`src/rtl/ddr3_cpu_arb.sv`:
```
// N-channel round-robin front end onto the DDR3 controller CPU port; 1 cycle accept->mc_req_valid, 0 cycles read return.
// Backpressure: ch_req_ready drops when a channel FIFO is full; a stalled grant is held until mc_req_ready.

module ddr3_cpu_arb_fifo #(
    parameter int W     = 8,
    parameter int DEPTH = 4
) (
    input  logic                       cpu_clk,
    input  logic                       rst_n,
    input  logic                       push,
    input  logic [W-1:0]               push_dat,
    input  logic                       pop,
    output logic [W-1:0]               head_dat,
    output logic [$clog2(DEPTH+1)-1:0] count
);
    localparam int AW = $clog2(DEPTH);

    logic [W-1:0]  mem [DEPTH];
    logic [AW-1:0] wr_ptr;
    logic [AW-1:0] rd_ptr;

    always_ff @(posedge cpu_clk) begin
        if (push) mem[wr_ptr] <= push_dat;
    end

    always_ff @(posedge cpu_clk or negedge rst_n) begin
        if (!rst_n) begin
            wr_ptr <= '0;
            rd_ptr <= '0;
            count  <= '0;
        end else begin
            if (push) wr_ptr <= wr_ptr + 1'b1;
            if (pop)  rd_ptr <= rd_ptr + 1'b1;
            if (push && !pop)      count <= count + 1'b1;
            else if (!push && pop) count <= count - 1'b1;
        end
    end

    assign head_dat = mem[rd_ptr];
endmodule

module ddr3_cpu_arb #(
    parameter int NUM_CH     = 4,
    parameter int ADDR_W     = 27,
    parameter int DATA_W     = 64,
    parameter int FIFO_DEPTH = 4,
    parameter int MAX_RD     = 8
) (
    input  logic                         cpu_clk,
    input  logic                         rst_n,
    input  logic [NUM_CH-1:0]            ch_req_valid,
    output logic [NUM_CH-1:0]            ch_req_ready,
    input  logic [NUM_CH-1:0]            ch_req_we,
    input  logic [NUM_CH*ADDR_W-1:0]     ch_req_addr,
    input  logic [NUM_CH*DATA_W-1:0]     ch_req_wdata,
    output logic [NUM_CH-1:0]            ch_rd_valid,
    output logic [DATA_W-1:0]            ch_rd_data,
    output logic                         mc_req_valid,
    input  logic                         mc_req_ready,
    output logic                         mc_req_we,
    output logic [ADDR_W-1:0]            mc_req_addr,
    output logic [DATA_W-1:0]            mc_req_wdata,
    input  logic                         mc_rd_valid,
    input  logic [DATA_W-1:0]            mc_rd_data,
    output logic [$clog2(MAX_RD+1)-1:0]  rd_outstanding,
    output logic                         rd_err
);
    localparam int ID_W = $clog2(NUM_CH);
    localparam int FC_W = $clog2(FIFO_DEPTH+1);
    localparam int OC_W = $clog2(MAX_RD+1);

    typedef struct packed {
        logic              we;
        logic [ADDR_W-1:0] addr;
        logic [DATA_W-1:0] wdata;
    } req_t;

    req_t              head [NUM_CH];
    logic [FC_W-1:0]   fcnt [NUM_CH];
    logic [NUM_CH-1:0] ch_push;
    logic [NUM_CH-1:0] ch_pop;
    logic [NUM_CH-1:0] eligible;
    logic [ID_W-1:0]   rr_ptr;
    logic [ID_W-1:0]   rr_grant;
    logic [ID_W-1:0]   grant;
    logic [ID_W-1:0]   lock_id;
    logic              lock;
    logic              found;
    logic              hs;
    logic              rd_room;
    logic              ord_push;
    logic              ord_pop;
    logic              ord_empty;
    logic [ID_W-1:0]   ord_id;
    req_t              gnt_req;

    // Eligibility reads only the registered count, keeping mc_rd_valid off the request path.
    assign rd_room = rd_outstanding < OC_W'(MAX_RD);

    for (genvar i = 0; i < NUM_CH; i++) begin : g_ch
        req_t in_req;
        assign in_req          = {ch_req_we[i], ch_req_addr[i*ADDR_W +: ADDR_W], ch_req_wdata[i*DATA_W +: DATA_W]};
        assign ch_req_ready[i] = rst_n & (fcnt[i] != FC_W'(FIFO_DEPTH));
        assign ch_push[i]      = ch_req_valid[i] & ch_req_ready[i];
        assign ch_pop[i]       = hs & (grant == ID_W'(i));
        assign eligible[i]     = (fcnt[i] != '0) & (head[i].we | rd_room);

        ddr3_cpu_arb_fifo #(.W($bits(req_t)), .DEPTH(FIFO_DEPTH)) u_req_fifo (
            .cpu_clk  (cpu_clk),
            .rst_n    (rst_n),
            .push     (ch_push[i]),
            .push_dat (in_req),
            .pop      (ch_pop[i]),
            .head_dat (head[i]),
            .count    (fcnt[i])
        );
    end

    always_comb begin
        logic [ID_W:0]   sum;
        logic [ID_W-1:0] idx;
        rr_grant = rr_ptr;
        found    = 1'b0;
        sum      = '0;
        idx      = '0;
        for (int k = 0; k < NUM_CH; k++) begin
            sum = {1'b0, rr_ptr} + (ID_W+1)'(k);
            if (sum >= (ID_W+1)'(NUM_CH)) sum = sum - (ID_W+1)'(NUM_CH);
            idx = sum[ID_W-1:0];
            if (!found && eligible[idx]) begin
                found    = 1'b1;
                rr_grant = idx;
            end
        end
    end

    assign grant        = lock ? lock_id : rr_grant;
    assign mc_req_valid = |eligible;
    assign gnt_req      = head[grant];
    assign mc_req_we    = gnt_req.we;
    assign mc_req_addr  = gnt_req.addr;
    assign mc_req_wdata = gnt_req.wdata;
    assign hs           = mc_req_valid & mc_req_ready;

    always_ff @(posedge cpu_clk or negedge rst_n) begin
        if (!rst_n) begin
            rr_ptr  <= '0;
            lock    <= 1'b0;
            lock_id <= '0;
            rd_err  <= 1'b0;
        end else begin
            if (hs) begin
                rr_ptr <= (grant == ID_W'(NUM_CH-1)) ? '0 : grant + 1'b1;
                lock   <= 1'b0;
            end else if (mc_req_valid) begin
                lock    <= 1'b1;
                lock_id <= grant;
            end
            if (mc_rd_valid && ord_empty) rd_err <= 1'b1;
        end
    end

    // Ordering FIFO holds the channel ID of each issued read, in issue order.
    assign ord_empty = (rd_outstanding == '0);
    assign ord_push  = hs & ~mc_req_we;
    assign ord_pop   = mc_rd_valid & ~ord_empty;

    ddr3_cpu_arb_fifo #(.W(ID_W), .DEPTH(MAX_RD)) u_ord_fifo (
        .cpu_clk  (cpu_clk),
        .rst_n    (rst_n),
        .push     (ord_push),
        .push_dat (grant),
        .pop      (ord_pop),
        .head_dat (ord_id),
        .count    (rd_outstanding)
    );

    assign ch_rd_valid = ord_pop ? ({{(NUM_CH-1){1'b0}}, 1'b1} << ord_id) : '0;
    assign ch_rd_data  = mc_rd_data;
endmodule

```
`config.mk`:
```
export PLATFORM = asap7
export DESIGN_NAME = ddr3_cpu_arb
export DESIGN_NICKNAME = d
export VERILOG_FILES = /design/src/rtl/ddr3_cpu_arb.sv
export SDC_FILE = /design/constraint.sdc
export NUM_CORES = 1
export LEC_CHECK = 0
export BUFFER_PORTS_ARGS = -buffer_cell BUFx3_ASAP7_75t_R
export CAP_MARGIN = 20
export CELL_PAD_IN_SITES_DETAIL_PLACEMENT = 0
export CELL_PAD_IN_SITES_GLOBAL_PLACEMENT = 1
export CORE_ASPECT_RATIO = 2
export CORE_MARGIN = 2
export CORE_UTILIZATION = 35
export CORNER = TC
export DETAILED_ROUTE_END_ITERATION = 12
export HOLD_SLACK_MARGIN = 5.0
export PLACE_DENSITY = 0.67
export SLEW_MARGIN = 10
export SYNTH_ARGS = -nofsm -noshare
export SYNTH_HDL_FRONTEND = slang
export SYNTH_SLANG_ARGS = --single-unit
```
`constraint.sdc`:
```
# times in ps, capacitances in fF
create_clock -name cpu_clk -period 1120 [get_ports cpu_clk]
set_input_delay 224 -clock cpu_clk [delete_from_list [all_inputs] [get_ports cpu_clk]]
set_output_delay 224 -clock cpu_clk [all_outputs]
set_load 0.5 [all_outputs]
```
==> out/results.txt, run 1 <==
The run gives 1 as the Yosys warning count. Before antenna repair, the detailed router went through 6 iterations. The core region is 2921 µm².

Dividing the final minimum period by the clock period gives 95.83%. The top cell types in the final layout, fill and taps aside, are AO21x1, NOR2x1, DFFHQNx1. Counting along the longest clock path gives a buffer depth of 3. The final hold violation count came out at 0.

Part of the Yosys area used for sequential elements: 43.88%. The logs give 199.8 ps for the pre-CTS setup slack and 8623 for the final net count. Type of the most critical hold path: reg2reg. The initial core utilization is 35.15%.

Number of buffers inserted to repair setup after CTS: 0. Final weighted congestion in routability-driven placement: 0.6076. The routed layout has 70973 vias.

610 I/O pins were placed. Derived from the worst setup path, the maximum achievable clock frequency is 931.7 MHz. Hold repair after CTS inserted 0 buffers. The count of nets left with antenna violations after detail routing was 0. Across the run, the number of max-cap violations was 0. The worst path needs 1073 ps of the cycle, external delays included. The number of levels in the clock H-tree is 3. After layout, the design draws a total of 10.21 mW.

The fraction of final layout cells sized beyond drive strength 1 was 21.57%; the area of the die was 3410 µm². The tools report the critical path launch point type as a flip-flop. Summed over all cells, the static leakage comes to 881.3 nW. Along the worst path, the maximum fanout reaches 46.

With fillers left out, the area of the finished cells amounts to 1101 µm². The post-layout utilization of the core was 37.67%; the final routed DRC violation total was 0. STA puts the critical path data required time at 896 ps.

After detailed routing, the wire length on M2 is 11980 µm. The number of rows created at floorplan was 283; the number of diodes added for antenna fixing was 0. The slew of the pin with the lowest slew margin is 286.3 ps, and the largest vdd supply drop is 0.005155 V. The summed negative setup slack over all endpoints came out at 0 ps. The synthesis-to-layout area growth came out at 7.164%. For this design, the sink count on the clock tree is 1532. The run gives 0 as the total global routing overflow. The worst clock skew on the final layout was 17.01 ps; the HPWL reported at the end of detailed placement was 23310 µm.

In this run, distinct cell masters in the synthesized netlist total 37. In this run the most critical hold path is launched from u_ord_fifo.mem[4][1]. TritonCTS built the clock tree.

Origin of the worst setup path: g_ch[2].u_req_fifo.rd_ptr[0]. The number of cells upsized or downsized after cts is 0. The overall die height is 80.60 µm. The critical path is of the reg2out type. The power density over cell area is 9277 nW/µm².

The tools report the clock buffer count from CTS as 77. The critical register-to-register path startpoint is g_ch[2].u_req_fifo.rd_ptr[0]. The total of buffers placed on input and output ports came out at 481.

The most common cell after layout, fill and taps aside was AO21x1. Setup repair after global routing left no endpoint under its margin. The largest net degree at the start of global routing was 129. The cell area that synthesis handed to floorplanning was 1027 µm². Setup violations remaining at the end of the flow were counted as 0. The wire length per cell came out at 3.577 µm. Detailed routing placed a total of 3712 µm of wire on M4. The clock slew seen by the registers of the worst setup and hold paths came out at 18 ps. In the post-route analysis, the smallest setup slack over all paths is 46.69 ps. Measured along the x axis, the die boundary spans 42.30 µm. The first global-routing pass estimated 43750 µm of wire. The total detailed-routing wirelength was 32010 µm; the max-slew violation count was 0. The flow ran to the end, and the final reports show no timing, DRC or antenna violations. The tools report the gate count of the mapped netlist as 8181.

The mean number of vias per cell is 7.930, and the DRC violation total after the first TritonRoute iteration is 1657. After detailed routing, the M3 layer carries 14880 µm of wire. Kind of end point of the critical path: a primary output. The tools report the CTS root buffer as BUFx16f.

The register-to-register setup slack was 346 ps. In the global route stage, overall resource usage came out at 10.81%. The flop and latch count out of synthesis works out to 1532.

The run gives 61003 as the number of global-route vias before repair. Measured against its own limit, the worst slew margin works out to 10.53%. The tools report the signal arrival time at the worst endpoint as 849 ps. In this run the cell area measured after placement is 1052 µm². The later pin in the worst-skew pair is clocked with a latency of 112 ps. The average footprint of a synthesized cell came out at 0.1255 µm².
==> cell families (layout without fill, tap and decap cells) <==
kind of cell,count (synthesis),in the layout,synth area share (%)
compound gates,2762,2762,26.25
simple gates,2537,2537,21.63
flops,1532,1532,43.88
buf+inv,1312,1330,7.659
xor+xnor,36,36,0.5636
fa+ha+maj,1,1,0.01988
other cells,1,44,0.004259
==> stage by stage <==
stage               cells  hold WS [ps]
finish               8950         56.82
global route         8950         58.13
CTS                  8942         56.21
detailed placement   8803         55.44
global placement     8803         54.98
floorplan            8224         50.86
==> where the power goes <==
part	switching (mW)	total (mW)	internal, mW	leakage, nW
clock	0.609	1.44	0.835	70.2
sequential	0.670	3.85	3.18	350
combinational	2.35	4.92	2.57	461
==> sequential cells by signal, indices dropped and copies added (netlist names), 2 cells and up <==
register                count
lock_id                     2
g_ch.u_req_fifo.count      12
g_ch.u_req_fifo.rd_ptr      8
u_ord_fifo.count            4
u_ord_fifo.rd_ptr           3
rr_ptr                      2
g_ch.u_req_fifo.mem      1472
g_ch.u_req_fifo.wr_ptr      8
u_ord_fifo.wr_ptr           3
u_ord_fifo.mem             16
==> cell type report <==
| cell class | count | area (µm²) |
|---|---|---|
| Timing Repair Buffer | 593 | 57.53 |
| Tie cell | 44 | 1.925 |
| Sequential cell | 1532 | 450.6 |
| Multi-Input combinational cell | 5336 | 497.7 |
| Clock buffer | 115 | 40.88 |
| Inverter | 598 | 26.39 |
| Clock inverter | 24 | 4.884 |
| Fill cell | 13724 | 1821 |
| Tap cell | 708 | 20.65 |
==> final timing paths <==
path | end | depth (start not counted)
worst min-delay path | u_ord_fifo.mem[4][1] | 1
worst min register to register | u_ord_fifo.mem[4][1] | 1
max in group asynchronous | g_ch[3].u_req_fifo.rd_ptr[1] | 2
min in group asynchronous | g_ch[0].u_req_fifo.count[2] | 1
worst max-delay path | mc_req_wdata[10] | 11
worst max register to register | u_ord_fifo.count[1] | 14
==> per-layer routing <==
layer,track usage [%],part of all wire [%]
M7,0,0
M6,0.001798,0.0031
M5,3.130,4.5
M4,4.876,12
M3,21.32,46
M2,23.53,37
==> critical path: stages (launching register included) <==
cell and delay [ps]:
DFFASRHQNx1 122, INVx4 89, AO21x1 50, AO221x1 44, AND5x1 31, OR4x1 42
OA22x2 94, BUFx10 63, OR3x1 51, OA211x2 36, AO21x1 26, BUFx3 19
==> Yosys cell counts <==
cell | count | area share (%)
DFFASRHQNx1 | 44 | 1.6
AO32x1 | 3 | 0.034
AND2x2 | 36 | 0.31
OA33x2 | 2 | 0.028
AO21x1 | 1770 | 15
BUFx3 | 15 | 0.13
AOI21x1 | 4 | 0.045
FAx1 | 1 | 0.020
TIEHIx1 | 1 | 0.0043
INVx1 | 597 | 2.5
AND4x1 | 3 | 0.030
AOI221x1 | 3 | 0.060
DFFHQNx1 | 1488 | 42
AO221x1 | 5 | 0.071
OA22x2 | 2 | 0.028
OA21x2 | 119 | 1.2
XNOR2x1 | 1 | 0.017
OR4x1 | 2 | 0.020
NOR2x1 | 1490 | 13
BUFx4f | 3 | 0.034
AND5x1 | 2 | 0.023
BUFx6f | 1 | 0.014
AND3x2 | 1 | 0.0099
NAND2x1 | 569 | 4.8
OR3x1 | 210 | 1.8
OA211x2 | 647 | 7.3
AND3x1 | 27 | 0.23
NOR3x1 | 1 | 0.016
AO22x1 | 3 | 0.038
AOI211x1 | 1 | 0.017
BUFx2 | 695 | 4.9
OAI22x1 | 3 | 0.043
OR2x2 | 196 | 1.7
OAI21x1 | 200 | 2.3
XOR2x2 | 2 | 0.031
INVx3 | 1 | 0.0071
XNOR2x2 | 33 | 0.52
Power figures use the tool's default switching activity.
==> inputs of run 2 (changes only) <==
--- a/config.mk
+++ b/config.mk
@@ -11,11 +11,11 @@
 export CELL_PAD_IN_SITES_GLOBAL_PLACEMENT = 1
 export CORE_ASPECT_RATIO = 2
 export CORE_MARGIN = 2
-export CORE_UTILIZATION = 35
+export CORE_UTILIZATION = 43
 export CORNER = TC
 export DETAILED_ROUTE_END_ITERATION = 12
 export HOLD_SLACK_MARGIN = 5.0
-export PLACE_DENSITY = 0.67
+export PLACE_DENSITY = 0.79
 export SLEW_MARGIN = 10
 export SYNTH_ARGS = -nofsm -noshare
 export SYNTH_HDL_FRONTEND = slang
==> out/results.txt, run 2 (synthesis results as in run 1) <==
The flow ran to the end, but the final reports show violations. The final reports fail on slew limit. The largest vdd supply drop came out at 0.003785 V (was 0.005155 V).

The run gives -5.817% (was 10.53%) as the max-slew headroom at the worst pin. The run gives 5 (was 6) as the first-pass iteration count of the detailed router. The logs give 0 (unchanged) for the count of hold-fix buffers inserted at cts and 2372 µm² (was 2921 µm²) for the placeable core region. The most flop-heavy register is g_ch.u_req_fifo.mem (unchanged). The power density over cell area is 9363 nW/µm² (was 9277 nW/µm²). The number of diodes added for antenna fixing is 0 (unchanged). The signal arrival time at the worst endpoint was 770 ps (was 849 ps).

The overall die height came out at 73.11 µm (was 80.60 µm). TritonCTS built the clock tree. The tools report the CTS root buffer as BUFx16f (unchanged). The tools report the leakage power as 885.3 nW (was 881.3 nW). The logs give 896 ps (about the same) for the required time at the worst-slack endpoint and 70334 (was 70973) for the detailed-route via count. Setup repair after global routing left no endpoint under its margin.

The total of buffers placed on input and output ports is 481 (unchanged), and the number of inserted filler cells in the final layout is 11535 (was 13724). For the wire length of the first global-routing pass, the log shows 42570 µm (was 43750 µm). The critical path launch point type was a flip-flop (unchanged).

The die span in x came out at 38.56 µm (was 42.30 µm). The logs give 0 (unchanged) for the number of max-cap violations and 0.6614 (was 0.6076) for the final weighted congestion in routability-driven placement. The tools report the number of buffers inserted to repair setup after CTS as 0 (unchanged). The count of nets left with antenna violations after detail routing came out at 0 (unchanged). The mean number of vias per cell works out to 7.927 (was 7.930). The clock network power share came out at 14.1% (about the same).

The clock latency reported for the late side of the worst-skew pair came out at 110 ps (was 112 ps). For the total detailed-routing wirelength, the log shows 31150 µm (was 32010 µm). Kind of end point of the critical path: a primary output (unchanged). Maximum net fanout on the critical path: 52 (was 46).

The upper clock frequency limit came out at 1006 MHz (was 931.7 MHz). The type of the worst setup path was reg2out (unchanged). The type of the most critical hold path was reg2reg (unchanged). The largest net degree at the start of global routing is 151 (was 129), and the clock slew seen by the registers of the worst setup and hold paths is 22 ps (was 18 ps). The part of the total power dissipated in combinational logic was 48.6% (was 48.2%); the wire length per cell was 3.510 µm (was 3.577 µm). The most common cell after layout, fill and taps aside was AO21x1 (unchanged). The worst clock skew on the final layout came out at 14.58 ps (was 17.01 ps). The synthesis-to-layout area growth is 7.220% (was 7.164%). The DRC violation total after the first TritonRoute iteration is 1733 (was 1657), and the I/O pin count is 610 (unchanged). The total global routing overflow is 0 (unchanged), and the number of rows created at floorplan is 255 (was 283). The final routed DRC violation total is 0 (unchanged). The run gives 0 (unchanged) as the final hold violation count. For the summed negative setup slack over all endpoints, the log shows 0 ps (unchanged).

Largest registers: g_ch.u_req_fifo.mem: 1472 flops, u_ord_fifo.mem: 16 flops, g_ch.u_req_fifo.count: 12 flops (unchanged). The number of levels in the clock H-tree was 3 (unchanged). The run gives 46.42% (was 37.67%) as the post-layout utilization of the core. The tools report the area of the die as 2819 µm² (was 3410 µm²). The post-route minimum period works out to 993.7 ps (was 1073 ps).

The portion of the clock cycle consumed by the worst path in the final layout came out at 88.72% (was 95.83%). The logs give 77 (unchanged) for the clock buffer count from CTS and 12.72% (was 10.81%) for the total global-route track usage. Commonest non-fill, non-tap cells in the layout: AO21x1, NOR2x1, DFFHQNx1 (unchanged). For the initial core utilization, the log shows 43.29% (was 35.15%). The tools report the routing usage on M4 as 5.031% (was 4.876%). For the HPWL reported at the end of detailed placement, the log shows 22950 µm (was 23310 µm).

The number of buffers on the longest clock path was 3 (unchanged); the number of global-route vias before repair was 61511 (was 61003). The global routing M3 resource utilization came out at 26.57% (was 21.32%). Number of endpoints failing setup at the final stage: 0 (unchanged). Number of flip-flops in the largest register: 1472 (unchanged). The tools report the number of cells upsized or downsized after cts as 0 (unchanged). The fraction of final layout cells sized beyond drive strength 1 was 21.49% (was 21.57%); the switching portion of total power was 35.90% (was 35.50%).

Sequential share of power: 37.3% (was 37.7%). For the TritonCTS sink count, the log shows 1532 (unchanged). Final net count: 8611 (was 8623).

Max-slew violation count: 43 (was 0). The run gives 6.608 mW (was 6.584 mW) as the internal power. The run gives 3.701 mW (was 3.624 mW) as the switching component of the power. The run gives 23.27% (was 23.53%) as the routing usage on M2. The slew of the pin with the lowest slew margin came out at 338.6 ps (was 286.3 ps). The busiest metal layer after global routing was M3 (was M2).
## run 2: cell types whose count changed in the layout (fill, tap and decap cells not counted), sizes merged
cell     delta
BUF        -11
CKINVDC     +4
## run 2: area by class of cell
| class | count | area (µm²) | share of cell area (%) |
|---|---|---|---|
| clock buffers | 116 | 41.16 | 3.738 |
| clock inverters | 28 | 6.255 | 0.5681 |
| inverters | 598 | 26.36 | 2.394 |
| multi-input cells | 5336 | 497.7 | 45.20 |
| flip-flops and latches | 1532 | 450.6 | 40.92 |
| well taps | 638 | 18.60 | 1.690 |
| tie cells | 44 | 1.925 | 0.1748 |
| repair buffers | 581 | 58.52 | 5.315 |
## run 2: power by group through the flow
| stage | combinational (mW) | sequential [mW] | clock [mW] |
|---|---|---|---|
| detailed placement | 4.93 | 3.91 | 0 |
| global placement | 4.91 | 3.89 | 0 |
| global route | 5.20 | 3.89 | 1.51 |
| floorplan | 3.95 | 3.83 | 0 |
| finish | 5.01 | 3.85 | 1.46 |
| CTS | 4.96 | 3.85 | 1.46 |
## run 2: worst paths after layout
path	startpoint	to	slack, ps	depth (start not counted)
max in group asynchronous	rst_n	g_ch[1].u_req_fifo.count[1]	876	2
max	g_ch[1].u_req_fifo.rd_ptr[0]	mc_req_addr[3]	126	12
min reg2reg	u_ord_fifo.mem[4][1]	u_ord_fifo.mem[4][1]	54	1
min	u_ord_fifo.mem[4][1]	u_ord_fifo.mem[4][1]	54	1
max reg2reg	g_ch[1].u_req_fifo.rd_ptr[0]	u_ord_fifo.count[1]	335	15
min in group asynchronous	rst_n	g_ch[2].u_req_fifo.wr_ptr[0]	134	1
## run 2: worst max-delay path, cell delays in order (launching register included)
cell and delay [ps]:
DFFASRHQNx1 78, BUFx3 60, AND2x2 44, AO21x1 29
AO221x1 53, AND5x1 40, OR4x1 42, OA22x2 89
BUFx3 71, OR3x1 41, OA211x2 35, AO21x1 25
BUFx3 20
## run 2: stage by stage
stage	total power, mW	instance area, µm²	hold slack, ps	std cells	worst slack [ps]
2_1_floorplan	7.785	1029	50.86	8224	471.9
3_3_place_gp	8.804	1048	52.49	8716	255.6
3_5_place_dp	8.841	1048	53.20	8716	246.0
4_1_cts	10.27	1096	53.53	8860	110.0
5_1_grt	10.60	1101	56.16	8873	109.4
6_report	10.31	1101	53.90	8873	126.3
## run 2: layer usage
metal	vias up	part of all wire (%)	wire, µm
M1	26924	-	-
M2	38800	31	9591
M3	3945	49	15270
M4	637	11	3376
M5	16	8.7	2702
M6	12	0.0064	2
M7	-	0.64	199
==> inputs of run 3 (changes only) <==
--- a/config.mk
+++ b/config.mk
@@ -16,7 +16,8 @@
 export DETAILED_ROUTE_END_ITERATION = 12
 export HOLD_SLACK_MARGIN = 5.0
 export PLACE_DENSITY = 0.79
-export SLEW_MARGIN = 10
+export REMOVE_ABC_BUFFERS = 1
+export SLEW_MARGIN = 20
 export SYNTH_ARGS = -nofsm -noshare
 export SYNTH_HDL_FRONTEND = slang
 export SYNTH_SLANG_ARGS = --single-unit
==> out/results.txt, run 3 (synthesis results as in run 1) <==
Placeable core region: 2372 µm² (unchanged). Clock slew seen by the registers of the worst setup and hold paths: 17 ps (was 22 ps). The cell type of the slowest stage on the worst timing path was DFFASRHQNx1 (was OA22x2). The logs give 38.4% (was 37.3%) for the sequential share of power and 8896 (was 8873) for the count of placed standard cells in the final layout, fillers left out.

The number of max-cap violations is 0 (unchanged). Largest registers: g_ch.u_req_fifo.mem: 1472 flops, u_ord_fifo.mem: 16 flops, g_ch.u_req_fifo.count: 12 flops (unchanged). The timing endpoint of the critical path was mc_req_addr[15] (was mc_req_addr[3]). The tools report the number of cells upsized or downsized after cts as 0 (unchanged).

The run gives 55.36 ps (was 126.3 ps) as the final setup slack of the worst path. The origin of the worst setup path is g_ch[1].u_req_fifo.rd_ptr[0] (unchanged). The post-route minimum period is 1065 ps (was 993.7 ps), and the final routed DRC violation total is 0 (unchanged). Type of the worst setup path: reg2out (unchanged). The synthesis-to-layout area growth is 7.218% (was 7.220%), and the total placed cells including tap cells is 8744 (was 8716). The run gives 62556 (was 61511) as the number of global-route vias before repair.

The tools report the sum of M4 wire segment lengths after detailed routing as 3118 µm (was 3376 µm). Worst path cell trace: INVx4 -> AO21x1 -> AO221x1 -> AND5x1 -> OR4x1 -> OA22x2 -> BUFx10 -> OR3x1 -> OA211x2 -> AO21x1 -> BUFx3 (was BUFx3 -> AND2x2 -> AO21x1 -> AO221x1 -> AND5x1 -> OR4x1 -> OA22x2 -> BUFx3 -> OR3x1 -> OA211x2 -> AO21x1 -> BUFx3). Commonest non-fill, non-tap cells in the layout: AO21x1, NOR2x1, DFFHQNx1 (unchanged).

The total of buffers placed on input and output ports is 481 (unchanged), and the portion of the clock cycle consumed by the worst path in the final layout is 95.06% (was 88.72%). The total global-route track usage was 11.23% (was 12.72%). Most frequent cell on the critical path: AO21x1 (was BUFx3). For the worst hold slack, the log shows 54.92 ps (was 53.90 ps). The slew of the pin with the lowest slew margin works out to 294.9 ps (was 338.6 ps). The number of flip-flops in the largest register was 1472 (unchanged); the delay of the slowest cell on the worst path was 124 ps (was 89 ps). For the number of inserted filler cells in the final layout, the log shows 11545 (was 11535). For the I/O pin count, the log shows 610 (unchanged). The signal arrival time at the worst endpoint was 841 ps (was 770 ps); the wire length of the first global-routing pass was 39090 µm (was 42570 µm). Count of hold-fix buffers inserted at cts: 0 (unchanged).

The HPWL reported at the end of detailed placement came out at 18370 µm (was 22950 µm). The die span in x came out at 38.56 µm (unchanged). End of the worst register-to-register path: u_ord_fifo.count[1] (unchanged). For the instance area after placement, the log shows 1051 µm² (was 1048 µm²). The clock network power share was 13.9% (was 14.1%); the leakage power was 891.6 nW (was 885.3 nW). The type of the most critical hold path was reg2reg (unchanged). The tools report the critical register-to-register path startpoint as g_ch[1].u_req_fifo.rd_ptr[0] (unchanged). The flow ran to the end, and the final reports show no timing, DRC or antenna violations. The detailed-route via count is 70160 (was 70334). The run gives 8642 (was 8611) as the final net count. The upper clock frequency limit is 939.3 MHz (was 1006 MHz), and the max-slew headroom at the worst pin is 7.841% (was -5.817%).

The tools report the total length of routed M3 wires as 12640 µm (was 15270 µm). Total detailed-routing wirelength: 27370 µm (was 31150 µm). The fraction of final layout cells sized beyond drive strength 1 is 21.71% (was 21.49%), and the count of nets left with antenna violations after detail routing is 0 (unchanged). The number of levels in the clock H-tree was 3 (unchanged).

Number of endpoints failing setup at the final stage: 0 (unchanged). TritonCTS built the clock tree. Post-layout utilization of the core: 46.42% (about the same).

The number of rows created at floorplan was 255 (unchanged). The number of buffers on the longest clock path is 3 (unchanged), and the internal power is 6.576 mW (was 6.608 mW). The area of the die was 2819 µm² (unchanged). The run gives 1521 (was 1733) as the DRC violation total after the first TritonRoute iteration. The initial core utilization came out at 43.29% (unchanged). The switching portion of total power is 34.16% (was 35.90%), and the cell area after layout is 1101 µm² (about the same). The final hold violation count is 0 (unchanged), and the largest vdd supply drop is 0.003274 V (was 0.003785 V).

The logs give 47.7% (was 48.6%) for the part of the total power dissipated in combinational logic and 207.4 ps (was 246.0 ps) for the pre-CTS setup slack. Clock buffer count from CTS: 76 (was 77). The tools report the total global routing overflow as 0 (unchanged). The clock latency reported for the late side of the worst-skew pair was 112 ps (was 110 ps).

First-pass iteration count of the detailed router: 4 (was 5). The most common cell after layout, fill and taps aside was AO21x1 (unchanged). The run gives 896 ps (about the same) as the required time at the worst-slack endpoint.

Mean number of vias per cell: 7.887 (was 7.927). The cell depth of the worst flop-to-flop path came out at 14 (was 15). The overall die height is 73.11 µm (unchanged), and the largest net degree at the start of global routing is 110 (was 151).

The switching component of the power is 3.412 mW (was 3.701 mW). The number of buffers inserted to repair setup after CTS is 0 (unchanged). CTS root buffer: BUFx16f (unchanged). The most flop-heavy register is g_ch.u_req_fifo.mem (unchanged). The worst clock skew on the final layout came out at 16.25 ps (was 14.58 ps). The kind of end point of the critical path was a primary output (unchanged). Number of diodes added for antenna fixing: 0 (unchanged). The tools report the critical path launch point type as a flip-flop (unchanged). Post-route M2 wirelength: 10500 µm (was 9591 µm).

Setup repair after global routing left no endpoint under its margin. The logs give 0.5792 (was 0.6614) for the final weighted congestion in routability-driven placement and 0 (was 43) for the max-slew violation count. For the register-to-register setup slack, the log shows 352 ps (was 335 ps). Wire length per cell: 3.076 µm (was 3.510 µm). The power density over cell area works out to 9072 nW/µm² (was 9363 nW/µm²). The maximum net fanout on the critical path was 53 (was 52); the TritonCTS sink count was 1532 (unchanged).
[run 3: critical path: cells and delay by family (launching register included)]
family,cells,cell delay [ps]
flops,1,124
compound gates,5,236
buf+inv,3,169
simple gates,3,132
[run 3: worst min-delay path by stage]
stage                           endpoint  slack [ps]  cells after the start                 start
finish              u_ord_fifo.mem[4][1]          55                      1  u_ord_fifo.mem[4][1]
global route        u_ord_fifo.mem[4][1]          55                      1  u_ord_fifo.mem[4][1]
CTS                 u_ord_fifo.mem[4][1]          55                      1  u_ord_fifo.mem[4][1]
detailed placement  u_ord_fifo.mem[4][1]          55                      1  u_ord_fifo.mem[4][1]
global placement    u_ord_fifo.mem[4][1]          53                      1  u_ord_fifo.mem[4][1]
floorplan           u_ord_fifo.mem[4][1]          51                      1  u_ord_fifo.mem[4][1]
[run 3: area by class of cell]
cell class / count / area (µm²) / share of cell area [%]
well taps: 638 / 18.60 / 1.690
clock inverters: 23 / 2.624 / 0.2383
flip-flops and latches: 1532 / 450.6 / 40.92
multi-input cells: 5336 / 497.7 / 45.20
tie cells: 44 / 1.925 / 0.1748
inverters: 598 / 26.39 / 2.397
repair buffers: 613 / 63.31 / 5.749
clock buffers: 112 / 39.96 / 3.630
[run 3: power groups by stage]
stage / Combinational [mW] / Clock (mW) / Sequential [mW]
after global placement: 4.68 / 0 / 3.89
after global routing: 5.00 / 1.44 / 3.89
after CTS: 4.73 / 1.40 / 3.84
after detailed placement: 4.71 / 0 / 3.90
final: 4.76 / 1.39 / 3.84
after floorplan: 4.07 / 0 / 4.04
[run 3: per-layer routing]
| metal | part of all wire (%) | vias up | GRT usage [%] |
|---|---|---|---|
| M7 | 0.0037 | - | 0 |
| M6 | 0.55 | 6 | 0.5843 |
| M5 | 3.5 | 66 | 2.652 |
| M4 | 11 | 450 | 4.274 |
| M3 | 46 | 3689 | 22.09 |
| M2 | 38 | 38971 | 25.55 |
| M1 | - | 26978 | - |
[run 3: stage by stage]
stage	TNS, ps	power [mW]
floorplan	-238996	8.109
global placement	0	8.572
detailed placement	0	8.612
CTS	0	9.974
global route	0	10.33
finish	0	9.989
